[config.mk]
export PLATFORM = ihp-sg13g2
export DESIGN_NAME = can_bit_destuffer
export DESIGN_NICKNAME = d
export VERILOG_FILES = /design/src/rtl/can_bit_destuffer.sv
export SDC_FILE = /design/constraint.sdc
export NUM_CORES = 1
export LEC_CHECK = 0
export ABC_AREA = 1
export BUFFER_PORTS_ARGS = -buffer_cell sg13g2_buf_2
export CORE_ASPECT_RATIO = 0.7
export CORE_MARGIN = 25
export CORE_UTILIZATION = 40
export DETAILED_ROUTE_END_ITERATION = 8
export PLACE_DENSITY = 0.58
export SYNTH_ARGS = -nofsm -noshare
export SYNTH_HDL_FRONTEND = slang
export SYNTH_SLANG_ARGS = --single-unit
export TNS_END_PERCENT = 1
[constraint.sdc]
create_clock -name SP -period 1.55 [get_ports SP]
set_clock_uncertainty 0.15 [all_clocks]
set_input_delay 0.155 -clock SP [delete_from_list [all_inputs] [get_ports SP]]
set_output_delay 0.155 -clock SP [all_outputs]
set_load 0.01 [all_outputs]
[src/rtl/can_bit_destuffer.sv]
// CAN bit-level front end clocked by the sample point: bus idle and SOF detection,
// removal of dynamic and FD fixed stuff bits, stuff error flagging and stuff count.
module can_bit_destuffer #(
  parameter int IDLE_BITS  = 11,
  parameter int STF_RUN    = 5,
  parameter int FIX_PERIOD = 4
) (
  input  logic       SP,
  input  logic       reset,
  input  logic       RX,
  input  logic       STF_END,
  input  logic       FIX_STF,
  output logic       RX_D,
  output logic       STF_BIT,
  output logic       STF_ERR,
  output logic       BUS_IDLE,
  output logic       SOF,
  output logic [2:0] STF_CNT
);

  localparam logic [3:0] IDLE_LIM = 4'(IDLE_BITS);
  localparam logic [2:0] RUN_LIM  = 3'(STF_RUN);
  localparam logic [2:0] FIX_LIM  = 3'(FIX_PERIOD);

  typedef enum logic [2:0] {
    ST_WAIT = 3'd0,
    ST_IDLE = 3'd1,
    ST_DYN  = 3'd2,
    ST_FIX  = 3'd3,
    ST_OFF  = 3'd4,
    ST_ERR  = 3'd5
  } state_t;

  state_t     state_r;
  logic [3:0] rec_cnt_r;
  logic [3:0] rec_nxt_s;
  logic [2:0] run_len_r;
  logic [2:0] fix_cnt_r;
  logic       last_r;
  logic       idle_hit_s;

  // Recessive run length including this bit, saturating at the idle threshold
  always_comb begin
    rec_nxt_s = 4'd0;
    if (!RX) begin
      rec_nxt_s = 4'd0;
    end else if (rec_cnt_r == IDLE_LIM) begin
      rec_nxt_s = IDLE_LIM;
    end else begin
      rec_nxt_s = rec_cnt_r + 4'd1;
    end
  end

  assign idle_hit_s = (rec_nxt_s == IDLE_LIM);

  // Frame tracking FSM; every output is registered with the bit it describes
  always_ff @(posedge SP or posedge reset) begin
    if (reset) begin
      state_r   <= ST_WAIT;
      rec_cnt_r <= 4'd0;
      run_len_r <= 3'd0;
      fix_cnt_r <= 3'd0;
      last_r    <= 1'b1;
      RX_D      <= 1'b1;
      STF_BIT   <= 1'b0;
      STF_ERR   <= 1'b0;
      BUS_IDLE  <= 1'b0;
      SOF       <= 1'b0;
      STF_CNT   <= 3'd0;
    end else begin
      rec_cnt_r <= rec_nxt_s;
      RX_D      <= RX;
      SOF       <= 1'b0;
      STF_BIT   <= 1'b0;
      case (state_r)
        ST_IDLE: begin
          if (RX) begin
            BUS_IDLE <= 1'b1;
          end else begin
            SOF       <= 1'b1;
            BUS_IDLE  <= 1'b0;
            state_r   <= ST_DYN;
            last_r    <= 1'b0;
            run_len_r <= 3'd1;
            STF_CNT   <= 3'd0;
            STF_ERR   <= 1'b0;
          end
        end
        ST_DYN: begin
          BUS_IDLE <= 1'b0;
          if (STF_END) begin
            state_r <= ST_OFF;
          end else if (FIX_STF) begin
            // First fixed stuff bit; a dynamic stuff bit due here is not counted
            if (RX == last_r) begin
              STF_ERR <= 1'b1;
              state_r <= ST_ERR;
            end else begin
              STF_BIT   <= 1'b1;
              fix_cnt_r <= 3'd0;
              last_r    <= RX;
              state_r   <= ST_FIX;
            end
          end else if (run_len_r == RUN_LIM) begin
            if (RX == last_r) begin
              STF_ERR <= 1'b1;
              state_r <= ST_ERR;
            end else begin
              STF_BIT   <= 1'b1;
              STF_CNT   <= STF_CNT + 3'd1;
              run_len_r <= 3'd1;
              last_r    <= RX;
            end
          end else begin
            run_len_r <= (RX == last_r) ? run_len_r + 3'd1 : 3'd1;
            last_r    <= RX;
          end
        end
        ST_FIX: begin
          BUS_IDLE <= 1'b0;
          if (STF_END) begin
            state_r <= ST_OFF;
          end else if (fix_cnt_r != FIX_LIM) begin
            fix_cnt_r <= fix_cnt_r + 3'd1;
            last_r    <= RX;
          end else if (RX == last_r) begin
            STF_ERR <= 1'b1;
            state_r <= ST_ERR;
          end else begin
            STF_BIT   <= 1'b1;
            fix_cnt_r <= 3'd0;
            last_r    <= RX;
          end
        end
        ST_ERR: begin
          BUS_IDLE <= idle_hit_s;
          STF_ERR  <= ~idle_hit_s;
          state_r  <= idle_hit_s ? ST_IDLE : ST_ERR;
        end
        ST_WAIT, ST_OFF: begin
          BUS_IDLE <= idle_hit_s;
          state_r  <= idle_hit_s ? ST_IDLE : state_r;
        end
        default: begin
          BUS_IDLE <= 1'b0;
          state_r  <= ST_WAIT;
        end
      endcase
    end
  end

endmodule

[ihp-sg13g2_excerpts/config.mk]
# Excerpt of ihp-sg13g2/config.mk
# The design's config.mk overrides what is set with ?=.
export DONT_USE_CELLS += \
sg13g2_lgcp_1 \
sg13g2_sighold \
sg13g2_slgcp_1 \
sg13g2_dfrbp_2
export IO_PLACER_V ?= Metal2
export IO_PLACER_H ?= Metal3
export CORE_MARGIN ?= 17.5
export PLACE_DENSITY ?= 0.65
export MIN_ROUTING_LAYER    ?= Metal2
export MAX_ROUTING_LAYER    ?= Metal5
[ihp-sg13g2_excerpts/tech.lef]
# Excerpt of ihp-sg13g2/lef/sg13g2_tech.lef
LAYER Metal2
  TYPE ROUTING ;
  DIRECTION VERTICAL ;
  PITCH 0.48 ;
  WIDTH 0.20 ;
END Metal2
LAYER Metal3
  TYPE ROUTING ;
  DIRECTION HORIZONTAL ;
  PITCH 0.42 ;
  WIDTH 0.20 ;
END Metal3
LAYER Metal4
  TYPE ROUTING ;
  DIRECTION VERTICAL ;
  PITCH 0.48 ;
  WIDTH 0.20 ;
END Metal4
LAYER Metal5
  TYPE ROUTING ;
  DIRECTION HORIZONTAL ;
  PITCH 0.42 ;
  WIDTH 0.20 ;
END Metal5
# Excerpt of ihp-sg13g2/lef/sg13g2_stdcell.lef
SITE CoreSite
  CLASS CORE ;
  SIZE 0.48 BY 3.78 ;
END CoreSite
[ihp-sg13g2_excerpts/setRC.tcl]
# Excerpt of ihp-sg13g2/setRC.tcl
# kohm/um and pF/um, for estimates until the routed wires are extracted.
set_layer_rc -layer Metal2 -resistance 2.53519E-03 -capacitance 1.69121E-04
set_layer_rc -layer Metal3 -resistance 1.54329E-03 -capacitance 1.82832E-04
set_layer_rc -layer Metal4 -resistance 6.31424E-04 -capacitance 1.66454E-04
set_layer_rc -layer Metal5 -resistance 6.84051E-04 -capacitance 8.57431E-05
set_wire_rc -signal -resistance 2.07259E-03 -capacitance 1.73072E-04
set_wire_rc -clock -resistance 2.48603E-03 -capacitance 1.44812E-04
[ihp-sg13g2_excerpts/cells.lib]
/* Excerpt of the cell library that the flow read, with its values unchanged. Cells: for some kinds
   of gate, the type with the most total area after synthesis of run 1. Some cells of the worst
   setup path after synthesis of run 1 are included. Delay tables are given for some arcs of that
   path. Everything else is left out. */
/* ihp-sg13g2/lib/sg13g2_stdcell_typ_1p20V_25C.lib */
library (sg13g2_stdcell_typ_1p20V_25C) {
  delay_model : table_lookup;
  capacitive_load_unit (1,pf);
  leakage_power_unit : "1pW";
  time_unit : "1ns";
  voltage_unit : "1V";
  nom_temperature : 25;
  nom_voltage : 1.2;
  operating_conditions (sg13g2_stdcell_typ_1p20V_25C) {
    process : 1;
    temperature : 25;
    voltage : 1.2;
  }
  lu_table_template (TIMING_DELAY_7x7ds1) {
    variable_1 : input_net_transition;
    variable_2 : total_output_net_capacitance;
  }
  cell (sg13g2_dfrbpq_1) {
    area : 48.9888;
    cell_leakage_power : 510.516;
    pin (Q) {
      direction : "output";
      function : "IQ";
      timing () {
        related_pin : "CLK";
        timing_sense : non_unate;
        timing_type : rising_edge;
        cell_rise (TIMING_DELAY_7x7ds1) {
          index_1 ("0.0186, 0.0966, 0.174, 0.3294, 0.6408, 1.263, 2.5074");
          index_2 ("0.001, 0.0234, 0.039, 0.0648, 0.108, 0.18, 0.3");
          values ( \
            "0.156312, 0.221556, 0.264872, 0.336742, 0.456284, 0.655461, 0.98727", \
            "0.193883, 0.259702, 0.303134, 0.374646, 0.494267, 0.693571, 1.02603", \
            "0.219552, 0.28525, 0.328671, 0.400172, 0.519756, 0.718981, 1.05283", \
            "0.258003, 0.323679, 0.367198, 0.438686, 0.558207, 0.75734, 1.0894", \
            "0.313349, 0.378983, 0.422406, 0.494019, 0.613563, 0.812697, 1.14462", \
            "0.389671, 0.455303, 0.498808, 0.570266, 0.689911, 0.889149, 1.22102", \
            "0.492522, 0.55849, 0.601935, 0.673454, 0.793027, 0.992345, 1.32417" \
          );
        }
      }
    }
    pin (CLK) {
      direction : "input";
      capacitance : 0.00276968;
    }
    pin (D) {
      direction : "input";
      capacitance : 0.00141962;
    }
    pin (RESET_B) {
      direction : "input";
      capacitance : 0.00508666;
    }
    ff (IQ,IQN) {
      clear : "RESET_B'";
      clocked_on : "CLK";
      next_state : "D";
    }
  }
  cell (sg13g2_inv_1) {
    area : 5.4432;
    cell_leakage_power : 63.0032;
    pin (Y) {
      direction : "output";
      function : "!(A)";
    }
    pin (A) {
      direction : "input";
      capacitance : 0.00286745;
    }
  }
  cell (sg13g2_nand2_1) {
    area : 7.2576;
    cell_leakage_power : 81.2456;
    pin (Y) {
      direction : "output";
      function : "!(A*B)";
    }
    pin (A) {
      direction : "input";
      capacitance : 0.00288593;
    }
    pin (B) {
      direction : "input";
      capacitance : 0.00297812;
    }
  }
  cell (sg13g2_nor2_1) {
    area : 7.2576;
    cell_leakage_power : 82.9235;
    pin (Y) {
      direction : "output";
      function : "!(A+B)";
    }
    pin (A) {
      direction : "input";
      capacitance : 0.00304068;
    }
    pin (B) {
      direction : "input";
      capacitance : 0.00291906;
    }
  }
  cell (sg13g2_nor3_2) {
    area : 16.3296;
    pin (Y) {
      direction : "output";
      function : "!(A+B+C)";
      timing () {
        related_pin : "C";
        timing_sense : negative_unate;
        timing_type : combinational;
        cell_rise (TIMING_DELAY_7x7ds1) {
          index_1 ("0.0186, 0.0966, 0.174, 0.3294, 0.6408, 1.263, 2.5074");
          index_2 ("0.001, 0.0468, 0.078, 0.1296, 0.216, 0.36, 0.6");
          values ( \
            "0.0462979, 0.253526, 0.390759, 0.617562, 0.997037, 1.62928, 2.68308", \
            "0.0695274, 0.282839, 0.420789, 0.648393, 1.02916, 1.66096, 2.71514", \
            "0.0837911, 0.313448, 0.451341, 0.678827, 1.05892, 1.69223, 2.74592", \
            "0.103388, 0.372808, 0.514885, 0.74282, 1.1224, 1.75539, 2.80949", \
            "0.131708, 0.469908, 0.631673, 0.872589, 1.25616, 1.88833, 2.94145", \
            "0.171893, 0.606864, 0.806901, 1.08925, 1.50625, 2.1514, 3.20189", \
            "0.229713, 0.794729, 1.05377, 1.40776, 1.91268, 2.63493, 3.73142" \
          );
        }
      }
    }
    pin (A) {
      direction : "input";
      capacitance : 0.00575969;
    }
    pin (B) {
      direction : "input";
      capacitance : 0.0057518;
    }
    pin (C) {
      direction : "input";
      capacitance : 0.00557185;
    }
  }
  cell (sg13g2_o21ai_1) {
    area : 9.072;
    cell_leakage_power : 126.64;
    pin (Y) {
      direction : "output";
      function : "!((A1+A2)*B1)";
    }
    pin (A1) {
      direction : "input";
      capacitance : 0.00337155;
    }
    pin (A2) {
      direction : "input";
      capacitance : 0.0033406;
    }
    pin (B1) {
      direction : "input";
      capacitance : 0.00320963;
    }
  }
}
# ---- Cells and area after synthesis of run 1, for the excerpt's cell types
# cell_type count area_um2
set synth_cells_by_type {}
lappend synth_cells_by_type {dfrbpq_1 22 1077.8}
lappend synth_cells_by_type {nand2_1 46 333.8}
lappend synth_cells_by_type {o21ai_1 21 190.5}
lappend synth_cells_by_type {inv_1 27 147.0}
lappend synth_cells_by_type {nor2_1 17 123.4}
lappend synth_cells_by_type {nor3_2 1 16.3}
lappend synth_cells_by_type {{types not in the excerpt (15)} 53 535.2}
lappend synth_cells_by_type {total 187 2424.0}

# ---- Cell delays on the worst setup path before layout of run 1
# OpenSTA, ideal clock, no wires.
dict set report synth_path_start {
  path_kind {register to register}
  launch_clock_arrival_ns 0.0000
}
# cell_type arc edges input_slew_ns fanout load_cap_pF arc_delay_ns
set synth_arcs {}
lappend synth_arcs {dfrbpq_1 {CLK to Q} {rise to rise} 0.0000 6 0.0322 0.2369}
lappend synth_arcs {inv_4 {A to Y} {rise to fall} 0.1384 2 0.0109 0.0469}
lappend synth_arcs {nor3_2 {C to Y} {fall to rise} 0.0332 7 0.0220 0.1461}
lappend synth_arcs {nand3_1 {A to Y} {rise to fall} 0.1747 1 0.0055 0.1192}
lappend synth_arcs {nand2_2 {A to Y} {fall to rise} 0.0946 3 0.0082 0.0526}
lappend synth_arcs {nand2_1 {A to Y} {rise to fall} 0.0415 2 0.0084 0.0695}
lappend synth_arcs {nand2_2 {A to Y} {fall to rise} 0.0624 2 0.0087 0.0442}
lappend synth_arcs {nor2_2 {A to Y} {rise to fall} 0.0536 3 0.0085 0.0465}
lappend synth_arcs {nand2_1 {A to Y} {fall to rise} 0.0310 1 0.0029 0.0319}
lappend synth_arcs {nand2_1 {A to Y} {rise to fall} 0.0373 1 0.0014 0.0375}
dict set report synth_capture {
  arrival_ns 0.8314
  t_required_ns 1.2805
  path_slack_ns 0.4491
}

==> results of run 1 <==
-- report_power, final --
| part | internal [W] | switching (W) |
|---|---|---|
| logic | 0.000201 | 0.000327 |
| clock network | 0.000123 | 0.000129 |
| registers | 0.000959 | 0.0000912 |
-- cell usage in the layout, fill, tap and decap left out, drive strengths merged --
cell	instances
a21oi	10
inv	34
nand3	7
and2	1
nor2b	2
a22oi	1
dfrbpq	22
a21o	1
dlygate4sd3	1
and3	1
xor2	2
nor3	5
o21ai	21
nand2	52
nand2b	4
buf	21
nor2	26
-- worst register-to-register path, stage by stage, from the launching register on --
cell	delay [ns]
dfrbpq_1	0.28
inv_4	0.05
nor2_2	0.10
nand2_1	0.10
o21ai_1	0.19
a21oi_2	0.08
nand2_2	0.08
nand2_1	0.07
o21ai_1	0.04
-- layout make-up --
class / count / area [µm²]
Multi-Input combinational cell: 133 / 1150
Inverter: 32 / 194
Clock inverter: 2 / 10.9
Sequential cell: 22 / 1080
Clock buffer: 5 / 72.6
Timing Repair Buffer: 17 / 154
Fill cell: 336 / 2910
-- kinds of logic after synthesis --
logic type | count (synthesis) | synth area share, %
xor gates and xnor gates | 2 | 1.20
and+or+nand+nor | 98 | 33.5
buffers and inverters | 32 | 8.01
DFF | 22 | 44.5
AOI/OAI and AO/OA | 33 | 12.8
-- layer usage --
metal | part of all wire, % | vias up | global-route usage [%] | wire length [µm]
Metal1 | - | 652 | - | -
Metal2 | 48 | 498 | 7.99 | 1930
Metal3 | 51 | 8 | 6.96 | 2070
Metal4 | 0.50 | 0 | 0 | 20
Metal5 | 0 | - | 0 | 0
-- stage by stage --
| step | utilization, % | area (µm²) | setup slack [ns] | hold slack [ns] | std cells |
|---|---|---|---|---|---|
| floorplan | - | 2420 | 0.449 | 0.0609 | 187 |
| global placement | 46.0 | 2560 | 0.304 | 0.141 | 203 |
| detailed placement | 46.0 | 2560 | 0.277 | 0.150 | 203 |
| CTS | 47.8 | 2660 | 0.142 | 0.0945 | 211 |
| global route | 47.8 | 2660 | 0.0701 | 0.0906 | 211 |
| finish | 47.8 | 2660 | 0.159 | 0.0904 | 211 |
-- flip-flops by register name, indices dropped and copies added, names as in the netlist --
| register | count |
|---|---|
| fix_cnt_r | 3 |
| state_r | 3 |
| STF_BIT | 1 |
| STF_CNT | 3 |
| SOF | 1 |
| BUS_IDLE | 1 |
| rec_cnt_r | 4 |
| STF_ERR | 1 |
| RX_D | 1 |
| run_len_r | 3 |
| last_r | 1 |
-- worst max path at each step --
stage | startpoint | to | slack, ns | cells past startpoint
after floorplan | state_r[1] | state_r[0] | 0.45 | 9
after global placement | state_r[1] | state_r[0] | 0.30 | 9
after detailed placement | state_r[1] | state_r[2] | 0.28 | 9
after CTS | RX | run_len_r[2] | 0.14 | 9
after global routing | RX | run_len_r[2] | 0.07 | 9
final | RX | run_len_r[2] | 0.16 | 9
==> run metrics, run 1 <==
status=finished clean; RePlAce Congestion=0.498; register clock-pin slew on the reported worst setup and hold paths=0.04 ns; diode count=0; final-report hold violation count=0; die area=around 16000 µm²; Clock Path Buffers=2; leakage=~190 nW; Cell variety after synth=21; core footprint=5570 µm²; startpoint of the worst hold path=FIX_STF; CP most frequent cell=nand2_2; Avg Inst Size Synth=13.0 µm²; setup bufs post-CTS=0; total iterations of the first detailed-routing run=4; post-synthesis sequential element count=22; max-fanout violation count=0; DR iter-0 viols=38; crit-path cells=dlygate4sd3_1 > buf_2 > xor2_1 > inv_2 > nor2_2 > nand2_2 > nand2_2 > nand2_1 > o21ai_1; CP Data Required Time=around 1.5 ns; I/O pin cnt=13; setup_tns=0 ns; max cap viols=0; top-count cell post-synth=nand2_1; TritonCTS buffer count=5; share of cells above drive strength 1=18.5%; top post-synthesis cells by count=46 x nand2_1, 27 x inv_1, 22 x dfrbpq_1; CTS tree=done; Syn Nets=192; via-per-instance ratio=5.49; hold buffer count at CTS=1; Hold EP=STF_BIT; Max Slew Vio Count=0; HPWL after DPL=3330 µm; clock network latency to the later pin of the worst-skew pair=0.19 ns; number of global-route vias before repair=1210; Top delay family on crit path=buffers and inverters; Crit-path slowest cell=dlygate4sd3_1; Gate Count Post-Synth=between 150 and 200; Remaining DRCs=0; PortBufs=12; row cnt=16; r2r worst-path depth=8; synthesized cell area=2420 µm²; detailed-route wire length=4020 µm; fin crit period=1.39 ns; Setup CP Type=in2reg; crit path DAT=1.30 ns; total number of yosys warnings=1; Vert. Die Dim=115 µm; final setup violation count=0; routed len/inst=19.1 µm; reg2reg setup slack=0.27 ns; top_reg_cell synth=dfrbpq_1; buffers plus inverters on the worst setup path=3; root buffer cell=buf_4; gr ovfl total=0; Power per Cell Area=688 nW/µm²; Tot GR Track Use=3.72%; Die X-Extent=around 140 µm; fmax=just over 700 MHz; share of the synthesized area in the top cell type=around 44%; Tightest Pin Transition=about 0.27 ns; register area share after synthesis=44.5%; Crit Reg-Reg Endpoint=run_len_r[2]; Starting Density=43.5%; largest cells by area after synthesis=dfrbpq_1 44%, nand2_1 14%, o21ai_1 7.9%; Worst Hold Class=in2reg; # Taps=0; first-pass GRT wire length=6670 µm; slowest stage delay, CP=0.34 ns; Crit Path Max Fanout=6; post-cts resize count=0; worst r2r src=state_r[1]; H-tree levels=2; Area Growth Syn to Fin=9.81%; Nets=216; RSZ-0062 raised after global routing=no; CTS Sinks=22; startpoint types=input pin; period utilization=between 80% and 90%; Yosys top cell by area=dfrbpq_1; Crit. End Element=register; initial antenna violation count=0; DRT antenna net count=0; largest net degree at the start of global routing=9; Power, Total=0.00183 W; worst hold stages=3; Via Count=1158; peak supply drop=roughly 7.4 mV; Slew HR=89.4%
(Power assumes the default switching activity.)
==> run 2, diff against run 1 <==
--- a/config.mk
+++ b/config.mk
@@ -6,10 +6,11 @@
 export NUM_CORES = 1
 export LEC_CHECK = 0
 export ABC_AREA = 1
-export BUFFER_PORTS_ARGS = -buffer_cell sg13g2_buf_2
+export BUFFER_PORTS_ARGS = -buffer_cell sg13g2_buf_4
 export CORE_ASPECT_RATIO = 0.7
 export CORE_MARGIN = 25
 export CORE_UTILIZATION = 40
+export CTS_BUF_LIST = sg13g2_buf_4 sg13g2_buf_8
 export DETAILED_ROUTE_END_ITERATION = 8
 export PLACE_DENSITY = 0.58
 export SYNTH_ARGS = -nofsm -noshare
==> run 2 against run 1 <==
  * Hold slack worse by 0.013 ns
  * Via count is 2.6% higher
  * Critical endpoint is now state_r[2]
  * Critical path type unchanged
  * Non-clock buffer count is 2 higher
  * First-iteration DRC count is 130% higher
  * Die area stayed put
  * Clock power hardly changed
  * Total power is 1.9% higher
  * Critical path depth is 2 higher
  * Sequential power hardly changed
  * Setup slack better by 0.070 ns
==> run metrics, run 2 (synthesis gave the netlist of run 1 again) <==
status=finished clean; total iterations of the first detailed-routing run=4 (unchanged); worst hold stages=3 (unchanged); setup_tns=0 ns (unchanged); register clock-pin slew on the reported worst setup and hold paths=0.05 ns (about the same); Die X-Extent=143 µm (unchanged); peak supply drop=7.52 mV (+1.7%); setup bufs post-CTS=0 (unchanged); Power per Cell Area=680 nW/µm² (-1.1%); final-report hold violation count=0 (unchanged); Remaining DRCs=0 (unchanged); I/O pin cnt=13 (unchanged); leakage=189 nW (-2.1%); Filler cells=336 (unchanged); Largest Register=rec_cnt_r; DR iter-0 viols=89 (+130%); final setup violation count=0 (unchanged); GRT busiest layer=Metal2; FF/Latch Area=1080 µm² (unchanged); number of global-route vias before repair=1220 (+0.83%); Vert. Die Dim=115 µm (unchanged); Starting Density=43.5% (unchanged); Crit Path Max Fanout=6 (unchanged); PortBufs=12 (unchanged); fin crit period=1.32 ns (-0.0699 ns); startpoint types=input pin; Clock Path Buffers=2 (unchanged); # Taps=0 (unchanged); Area Growth Syn to Fin=13.1%; CP most frequent cell=nand2_1; row cnt=16 (unchanged); r2r worst-path depth=9 (+1); TritonCTS buffer count=5 (unchanged); Tot GR Track Use=3.83% (+0.11 points); Crit-path slowest cell=dlygate4sd3_1; commonest non-fill, non-tap cell in the layout=nand2_1; H-tree levels=2 (unchanged); reg2reg setup slack=0.27 ns (about the same); initial antenna violation count=0 (unchanged); area occupied by multi-input gates=1150 µm² (unchanged); period utilization=85.2% (-4.5 points); RSZ-0062 raised after global routing=no; slowest stage delay, CP=0.35 ns (about the same); share of cells above drive strength 1=18.3% (-0.17 points); Nets=218 (+0.93%); Metal4 Usage GRT=0% (unchanged); Max Slew Vio Count=0 (unchanged); fmax=757 MHz (+5.3%); HPWL after DPL=3470 µm (+4.0%); max cap viols=0 (unchanged); crit-path cells=dlygate4sd3_1 > buf_4 > inv_2 > nor2_1 > nor2b_1 > nor2_1 > nand2_1 > nand2_1 > nand2_1 > nand2_1 > nand2_1; diode count=0 (unchanged); CP Data Required Time=1.48 ns (+0.02 ns); crit path DAT=1.25 ns (-0.05 ns); largest net degree at the start of global routing=9 (unchanged); Setup CP Type=in2reg; Crit. End Element=register; detailed-route wire length=4250 µm (+5.5%); Hold EP=STF_BIT; Metal2 Use GR=8.46% (+0.47 points); Crit Reg-Reg Endpoint=STF_ERR; via-per-instance ratio=5.58 (+1.6%); first-pass GRT wire length=6950 µm (+4.1%); most frequent cells in the layout=46 x nand2_1, 29 x inv_1, 22 x dfrbpq_1; routed len/inst=19.9 µm (+4.6%); Via Count=1188 (+2.6%); Post-Route Utilization=49.2% (+1.4 points); CTS Sinks=22 (unchanged); number of flip-flops under the largest register name=4 (unchanged); die area=16500 µm² (unchanged); root buffer cell=buf_4; DRT antenna net count=0 (unchanged); worst r2r src=state_r[1]; RePlAce Congestion=0.498 (about the same); Tightest Pin Transition=0.252 ns (-0.0140 ns); startpoint of the worst hold path=FIX_STF; Worst Hold Class=in2reg; max-fanout violation count=0 (unchanged); global-route track usage on Metal3=6.99% (+0.022 points); gr ovfl total=0 (unchanged); core footprint=5570 µm² (unchanged); clock network latency to the later pin of the worst-skew pair=0.19 ns (about the same); Slew HR=89.9% (+0.56 points); CTS tree=done
[run 2: area by class of cell]
class | instances | share of cell area [%]
clock inverter | 2 | 0.397
clock buffer | 5 | 2.65
multi-input combinational | 133 | 42.0
inverter | 32 | 7.08
sequential | 22 | 39.3
timing repair buffer | 19 | 8.54
[run 2: power breakdown]
group | internal, W | switching [W]
sequential | 0.000959 | 0.0000976
combinational | 0.000226 | 0.000331
clock | 0.000123 | 0.000128
[run 2: what timing repair did]
action                     in CTS  in global routing
hold endpoints to repair        2                  0
hold buffers                    1                  0
gates resized for setup         0                  0
setup endpoints to repair       0                  0
[run 2: through the flow]
step | setup WS, ns | std cells | cell area, µm² | hold slack, ns | power, W
6_report | 0.229 | 213 | 2740 | 0.0772 | 0.00186
4_1_cts | 0.230 | 213 | 2740 | 0.0757 | 0.00188
3_5_place_dp | 0.281 | 205 | 2640 | 0.161 | 0.00162
3_3_place_gp | 0.290 | 205 | 2640 | 0.153 | 0.00161
5_1_grt | 0.114 | 213 | 2740 | 0.0939 | 0.00200
2_1_floorplan | 0.449 | 187 | 2420 | 0.0609 | 0.00144
[run 2: metal layers]
metal,routed length [µm],vias to the layer above,share of wire [%]
Metal1,-,652,-
Metal2,2040,521,48
Metal3,2160,15,51
Metal4,46,0,1.1
Metal5,0,-,0
[run 2: worst max-delay path: cells and delay by family]
family | cells | cell delay (ns)
simple gates | 8 | 0.57
buf+inv | 3 | 0.51
[run 2: worst max path at each step]
stage / from / to / slack, ns / cells after the start
final: RX / state_r[2] / 0.23 / 11
after global routing: RX / state_r[2] / 0.11 / 11
after CTS: RX / state_r[2] / 0.23 / 11
after detailed placement: state_r[1] / STF_ERR / 0.28 / 9
after global placement: state_r[1] / STF_ERR / 0.29 / 9
after floorplan: state_r[1] / state_r[0] / 0.45 / 9
